[config.mk]
export PLATFORM = asap7
export DESIGN_NAME = input_debouncer
export DESIGN_NICKNAME = d
export VERILOG_FILES = /design/src/rtl/input_debouncer.sv
export SDC_FILE = /design/constraint.sdc
export NUM_CORES = 1
export LEC_CHECK = 0
export BUFFER_PORTS_ARGS = -buffer_cell BUFx4_ASAP7_75t_R
export CAP_MARGIN = 5
export CORE_MARGIN = 1.5
export CORE_UTILIZATION = 43
export CORNER = BC
export CTS_CLUSTER_DIAMETER = 5
export DETAILED_ROUTE_END_ITERATION = 7
export PLACE_DENSITY = 0.67
export RECOVER_POWER = 50
export SLEW_MARGIN = 0
export SYNTH_ARGS = -nofsm -noshare
export SYNTH_HDL_FRONTEND = slang
export SYNTH_SLANG_ARGS = --single-unit
export TNS_END_PERCENT = 1
[constraint.sdc]
# times in ps, capacitances in fF
create_clock -name clk -period 490 [get_ports clk]
set_input_delay 73.5 -clock clk [delete_from_list [all_inputs] [get_ports clk]]
set_output_delay 73.5 -clock clk [all_outputs]
set_load 2 [all_outputs]
[src/rtl/input_debouncer.sv]
`default_nettype none
// ============================================================================
// Module   : input_debouncer
// Purpose  : Multi-channel two-flop synchronizer and counter-based debouncer
//            for push-buttons and DIP switches. Each channel is independent.
// Revision : 1.0 - initial release
//
// Ports:
//   clk      in   1      system clock, rising edge
//   rst_n    in   1      synchronous active-low reset
//   pins_i   in   WIDTH  raw asynchronous pin levels
//   level_o  out  WIDTH  debounced, synchronized levels
//   rise_o   out  WIDTH  one-cycle pulse on debounced 0->1 (pulse build only)
//   fall_o   out  WIDTH  one-cycle pulse on debounced 1->0 (pulse build only)
//
// Configuration macro:
//   DEBOUNCE_PULSE_EN  when defined, rise_o/fall_o and their registers exist.
// ============================================================================
module input_debouncer #(
  parameter int WIDTH           = 2,
  parameter int DEBOUNCE_CYCLES = 1000000,
  parameter int RESET_LEVEL     = 0,
  parameter int CNT_W           = $clog2(DEBOUNCE_CYCLES + 1)
) (
  input  logic             clk,
  input  logic             rst_n,
  input  logic [WIDTH-1:0] pins_i,
`ifdef DEBOUNCE_PULSE_EN
  output logic [WIDTH-1:0] rise_o,
  output logic [WIDTH-1:0] fall_o,
`endif
  output logic [WIDTH-1:0] level_o
);

  // Terminal count: the sample that reaches this value is the
  // DEBOUNCE_CYCLES-th consecutive differing sample, so the change is accepted.
  localparam logic [CNT_W-1:0] c_CNT_MAX = CNT_W'(DEBOUNCE_CYCLES - 1);
  localparam logic             c_RST_LVL = (RESET_LEVEL != 0);

  for (genvar n = 0; n < WIDTH; n++) begin : g_ch
    logic             s1_q;
    logic             s2_q;
    logic             stable_q;
    logic             stable_d;
    logic [CNT_W-1:0] cnt_q;
    logic [CNT_W-1:0] cnt_d;
    logic             accept;

    // Accept when the synchronized sample has disagreed with the stable
    // level for DEBOUNCE_CYCLES consecutive samples.
    assign accept = (s2_q != stable_q) && (cnt_q == c_CNT_MAX);

    always_comb begin
      stable_d = stable_q;
      cnt_d    = cnt_q;
      if (s2_q == stable_q) begin
        // Any agreeing sample restarts the count: this is the glitch filter.
        cnt_d = '0;
      end else if (accept) begin
        stable_d = s2_q;
        cnt_d    = '0;
      end else begin
        cnt_d = cnt_q + 1'b1;
      end
    end

    always_ff @(posedge clk) begin
      if (!rst_n) begin
        s1_q     <= c_RST_LVL;
        s2_q     <= c_RST_LVL;
        stable_q <= c_RST_LVL;
        cnt_q    <= '0;
      end else begin
        s1_q     <= pins_i[n];
        s2_q     <= s1_q;
        stable_q <= stable_d;
        cnt_q    <= cnt_d;
      end
    end

    assign level_o[n] = stable_q;

`ifdef DEBOUNCE_PULSE_EN
    logic rise_q;
    logic fall_q;
    logic rise_d;
    logic fall_d;

    // Pulses are registered alongside stable_q, so they are high exactly in
    // the cycle after the accepted edge. Only one direction can be accepted
    // per edge, so rise and fall are mutually exclusive.
    assign rise_d = accept &  s2_q;
    assign fall_d = accept & ~s2_q;

    always_ff @(posedge clk) begin
      if (!rst_n) begin
        rise_q <= 1'b0;
        fall_q <= 1'b0;
      end else begin
        rise_q <= rise_d;
        fall_q <= fall_d;
      end
    end

    assign rise_o[n] = rise_q;
    assign fall_o[n] = fall_q;
`endif
  end

endmodule
`default_nettype wire
==> metrics, run 1 <==
worst r2r path cells 5; largest net degree at the start of global routing 20; reg2reg end g_ch[1].cnt_q[15]; Die Area 126.0 µm²; Final Critical Period 234.5 ps; Pleak around 19 nW; Mapped Area 29.10 µm²; M4 wire len around 13 µm; Final ANT Viol Nets 0; # rows 30; Clock Skew around 3.9 ps; PD cells 7521 nW/µm²; vias in the first global route 1532; first-pass GRT wire length 624 µm; 1st-pass router iterations 2; Critical Path Max Stage Delay 53 ps; Post-CTS Setup Bufs 0; H-tree level count 2; Distinct cells, synth 26; Arr. time, crit path 275 ps; core footprint 66.48 µm²; pin slew with the least headroom to its limit 92.29 ps; CTS max path bufs 2; wire length on M2 157 µm; clock transition at the registers of the reported paths just over 30 ps; Clock Tree Root BUFx2; clock sinks 46; Seq cells post-synth 46; syn_area_per_cell 0.1399 µm²; Critical Path RT around 530 ps; total of max-cap violations 0; GP Congestion 0.5052; TritonCTS clock tree done; Die X 11.23 µm; DP Wirelength 250.6 µm; unrepaired setup endpoints after global routing false; drc violations 0; # nets final 217; worst slack, placed 256.4 ps; Max Freq 4264 MHz; final WL about 360 µm; # setup viols final 0; Starting Density 43.77%; hold endpoint g_ch[0].s2_q; Hold WS 32.02 ps; share of cells above drive strength 1 27.10%; main combinational cell family by area after synthesis simple AND/OR/NAND/NOR gates; Layout Area Growth over Synthesis 8.716%; post-synthesis sequential area ratio approximately 46%; fillcell total 319; share of the synthesized area in the top cell type around 46%; Hold Crit Start g_ch[0].s1_q; adder-cell share of the synthesized area 0%; setup ws final 255.5 ps; post-synthesis cell count 208; xor and xnor area share after synthesis 7.164%; FF-to-FF Start g_ch[1].cnt_q[0]; PortBufs 5; worst-skew pair later-pin latency 41 ps; critical path's slowest cell DFFHQNx1; Compound-Gate Fraction of Synth Area 5.110%; Slew Limit Fails 0; Synthesized Nets 212; area leader, netlist DFFHQNx1; Total GRT Usage 3.784%; hold violation count in the final report 0; grt total ovfl 0; via count 1633; simple-gate share of the synthesized area 38.08%; Crit Path Max Fanout 16; CP Cell Sequence OR5x2, OR2x2, OR4x1, AND2x2, OA211x2; initial DRC count 29; Worst slew margin 71.16%; CP Capture Type flip-flop; Tot Pwr 0.2380 mW; status finished clean; Ports 6; Synth area leaders DFFHQNx1, AND3x1, NAND2x1; kind of critical path flip-flop to flip-flop; Post-Route Utilization 47.59%; total CTS buffers 5; via/cell ratio between 5 and 6; Hold-fix buffers, CTS 0; Synthesis Warnings 1; post-cts sizing count 0; Final Cycle Share 47.86%; die height 11.23 µm; worst hold path depth 1; Inserted Diodes 0; Avg WL per Cell ~1.3 µm; worst hold path class flip-flop to flip-flop; Detail Route M3 WL roughly 180 µm; Startpoint Class flip-flop; Post-Route Setup TNS 0 ps; Worst R2R Setup Slack 255 ps; Max IR drop VDD 2.057 mV
==> where the power goes <==
part | switching [mW] | internal [mW]
Sequential | 0.000623 | 0.141
Clock | 0.0472 | 0.0449
Combinational | 0.00205 | 0.00201
==> flip-flops by register name, summed over array words and instances, names as in the netlist <==
| register | flops |
|---|---|
| g_ch.cnt_q | 40 |
| g_ch.s1_q | 2 |
| g_ch.s2_q | 2 |
| g_ch.stable_q | 2 |
==> critical path, delay by kind of cell (launching register included) <==
family	cells	cell delay, ps
flops	1	53
compound gates	1	37
simple gates	4	142
==> kinds of logic after synthesis <==
| logic type | after synthesis |
|---|---|
| AO/OA/AOI/OAI | 13 |
| XOR/XNOR | 13 |
| buffers and inverters | 17 |
| flip-flops | 46 |
| AND/OR/NAND/NOR | 119 |
==> per-layer routing <==
| layer | vias to the layer above | track usage (%) | part of all wire (%) |
|---|---|---|---|
| M3 | 29 | 7.249 | 50 |
| M7 | - | 0 | 0 |
| M1 | 716 | - | - |
| M6 | 0 | 0 | 0 |
| M4 | 11 | 1.541 | 3.7 |
| M5 | 0 | 1.295 | 2.0 |
| M2 | 877 | 8.401 | 44 |
==> synthesized netlist by cell type (all sizes together) <==
master / count
XOR2: 10
NOR3: 1
OAI21: 9
BUF: 7
NOR2: 9
OR3: 18
OR2: 10
NAND2: 23
OR4: 9
AND3: 28
OA21: 2
XNOR2: 3
AND2: 13
DFFHQN: 46
AND4: 4
INV: 10
OA211: 2
OR5: 4
==> cells in the final DEF (no fill, tap or decap) <==
master    count
OA21x2        2
OR4x2         1
AND3x1       27
OR5x1         3
OA211x2       2
AND2x2       12
BUFx4         5
OR5x2         1
DFFHQNx1     46
OR2x2         9
AND3x2        1
NOR2x1        9
BUFx2         6
AND2x4        1
NAND2x1      23
INVx3         1
AND4x1        4
NOR3x1        1
OR4x1         8
OR2x4         1
XOR2x2       10
OAI21x1       9
OR3x4         2
BUFx24        1
INVx1        10
OR3x1        16
XNOR2x2       3
==> stage by stage <==
step | instance area (µm²) | instances
2_1_floorplan | 29.10 | 208
3_3_place_gp | 30.76 | 266
3_5_place_dp | 30.76 | 266
4_1_cts | 31.71 | 274
5_1_grt | 31.64 | 274
6_report | 31.64 | 274
==> final cells by class <==
cell class	instances	area, µm²	area share, %
Multi-Input combinational cell	145	14.58	46.08
Sequential cell	46	13.41	42.40
Tap cell	60	1.750	5.530
Clock buffer	7	0.8748	2.765
Timing Repair Buffer	5	0.5103	1.613
Inverter	10	0.4374	1.382
Clock inverter	1	0.07290	0.2304
==> worst max-delay path by stage <==
stage | start | end | depth (start not counted)
global placement | g_ch[0].cnt_q[0] | g_ch[0].cnt_q[17] | 5
detailed placement | g_ch[0].cnt_q[0] | g_ch[0].cnt_q[19] | 5
CTS | g_ch[0].cnt_q[0] | g_ch[0].cnt_q[19] | 5
floorplan | g_ch[1].cnt_q[0] | g_ch[1].cnt_q[18] | 5
global route | g_ch[1].cnt_q[0] | g_ch[1].cnt_q[15] | 5
finish | g_ch[1].cnt_q[0] | g_ch[1].cnt_q[15] | 5
Power figures use the tool's default switching activity.
==> run 2, diff against run 1 <==
==> constraint.sdc (replaced) <==
# times in ps, capacitances in fF
create_clock -name clk -period 225 [get_ports clk]
set_input_delay 33.75 -clock clk [delete_from_list [all_inputs] [get_ports clk]]
set_output_delay 33.75 -clock clk [all_outputs]
set_load 2 [all_outputs]
==> metrics, run 2 (synthesis gave the netlist of run 1 again) <==
DP Wirelength 278.6 µm (was 250.6 µm); Post-Route Setup TNS 0 ps (unchanged); Final Cycle Share 97.58% (was 47.86%); FF-to-FF Start g_ch[1].cnt_q[3] (was g_ch[1].cnt_q[0]); Critical Path Max Stage Delay 48 ps (was 53 ps); # nets final 230 (was 217); Arr. time, crit path 252 ps (was 275 ps); Startpoint Class flip-flop (unchanged); CTS max path bufs 2 (unchanged); # rows 30 (unchanged); via/cell ratio 5.986 (was 5.960); Clock Skew 4.488 ps (was 3.865 ps); M2 Track Usage GR 8.331% (was 8.401%); GR peak layer M2 (unchanged); CP top delay family simple AND/OR/NAND/NOR gates (unchanged); Buf/Inv on CP 1 (was 0); critical path's slowest cell OR5x2 (was DFFHQNx1); Worst slew margin 84.69% (was 71.16%); Crit Path Max Fanout 6 (was 16); post-cts sizing count 0 (unchanged); commonest cells after routing, fill and taps aside DFFHQNx1, AND3x1, NAND2x1 (unchanged); clock transition at the registers of the reported paths 32 ps (was 31 ps); Avg WL per Cell 1.307 µm (was 1.296 µm); PortBufs 5 (unchanged); # setup viols final 0 (unchanged); Max Freq 4554 MHz (was 4264 MHz); Clock Tree Root BUFx2 (unchanged); CP Cell Sequence OR5x2, OR4x2, BUFx3, OR3x4, NAND2x1, AND3x1 (was OR5x2, OR2x2, OR4x1, AND2x2, OA211x2); final WL 375 µm (was 355 µm); unrepaired setup endpoints after global routing false (unchanged); Finished Cell Area 32.48 µm² (was 31.64 µm²); total CTS buffers 5 (unchanged); area post-placement 31.90 µm² (was 30.76 µm²); first-pass GRT wire length 653 µm (was 624 µm); Critical Path RT 257 ps (was 531 ps); Slew Limit Fails 0 (unchanged); grt total ovfl 0 (unchanged); 1st-pass router iterations 2 (unchanged); setup ws final 5.434 ps (was 255.5 ps); Die Area 126.0 µm² (unchanged); Pleak 20.51 nW (was 19.00 nW); Post-CTS Setup Bufs 0 (unchanged); vias in the first global route 1599 (was 1532); drc violations 0 (unchanged); total of max-cap violations 0 (unchanged); Die X 11.23 µm (unchanged); share of cells above drive strength 1 31.28% (was 27.10%); worst slack, placed 8.430 ps (was 256.4 ps); Hold WS 7.244 ps (was 32.02 ps); TritonCTS clock tree done (unchanged); status finished clean (unchanged); CP Capture Type flip-flop (unchanged); Starting Density 43.77% (unchanged); max reg flops 40 (unchanged); Layout Area Growth over Synthesis 11.62% (was 8.716%); grt M4 use 1.863% (was 1.541%); Hold-fix buffers, CTS 0 (unchanged); Final Critical Period 219.6 ps (was 234.5 ps); Final ANT Viol Nets 0 (unchanged); PD cells 14420 nW/µm² (was 7521 nW/µm²); worst-skew pair later-pin latency 42 ps (was 41 ps); worst hold path class primary input to flip-flop (was flip-flop to flip-flop); pin slew with the least headroom to its limit 48.98 ps (was 92.29 ps); via count 1718 (was 1633); M3 GRT Util 7.939% (was 7.249%); initial DRC count 45 (was 29); die height 11.23 µm (unchanged); core footprint 66.48 µm² (unchanged); hold violation count in the final report 0 (unchanged); H-tree level count 2 (unchanged); Top reg by flops g_ch.cnt_q (unchanged); Inserted Diodes 0 (unchanged); most common cell after layout, fill and taps aside DFFHQNx1 (unchanged); clock sinks 46 (unchanged); Hold Crit Start pins_i[0] (was g_ch[0].s1_q); kind of critical path flip-flop to flip-flop (unchanged); Max IR drop VDD 3.278 mV (was 2.057 mV); Ports 6 (unchanged); GP Congestion 0.5128 (was 0.5052); Total GRT Usage 3.942% (was 3.784%); CP Launch Point g_ch[1].cnt_q[3] (was g_ch[1].cnt_q[0]); largest net degree at the start of global routing 20 (unchanged)
run 2: cell count changes in the layout (fill, tap and decap cells not counted), sizes merged:
cell / before / now
INV: 11 / 12
BUF: 12 / 24
run 2: final timing paths:
| kind | endpoint | slack, ps | cells past startpoint |
|---|---|---|---|
| worst max-delay path | g_ch[1].cnt_q[17] | 5 | 6 |
| worst min-delay path | g_ch[0].s1_q | 7 | 2 |
| worst max register to register | g_ch[1].cnt_q[17] | 5 | 6 |
| worst min register to register | g_ch[1].s2_q | 30 | 1 |
run 2: cell type report:
class	instances	area [µm²]
clock buffer	6	0.4811
clock inverter	2	0.1458
fill	336	34.00
inverter	10	0.4374
multi-input combinational	145	14.64
sequential	46	13.41
tap	60	1.750
timing repair buffer	18	1.618
run 2: worst register-to-register path: stages (launching register included):
cell and delay (ps):
DFFHQNx1 46, OR5x2 49, OR4x2 35, BUFx3 18, OR3x4 35, NAND2x1 9, AND3x1 19
run 2: power by group:
| group | internal, mW | switching, mW | total (mW) | leakage [nW] |
|---|---|---|---|---|
| Clock | 0.0461 | 0.103 | 0.149 | 0.402 |
| Combinational | 0.00537 | 0.00514 | 0.0105 | 12.5 |
| Sequential | 0.308 | 0.000925 | 0.308 | 7.57 |
| Total | 0.359 | 0.109 | 0.468 | 20.5 |
run 2: through the flow:
step | utilization, % | instances | power (mW)
after floorplan | - | 208 | 0.3278
after detailed placement | 47.98 | 279 | 0.3313
after CTS | 48.93 | 287 | 0.4718
after global routing | 48.86 | 287 | 0.4791
final | 48.86 | 287 | 0.4683
after global placement | 47.98 | 279 | 0.3313
run 2: metal layers:
| metal | vias up | wire (µm) |
|---|---|---|
| M1 | 742 | - |
| M2 | 941 | 164 |
| M3 | 28 | 190 |
| M4 | 7 | 15 |
| M5 | 0 | 5 |
| M6 | 0 | 0 |
| M7 | - | 0 |
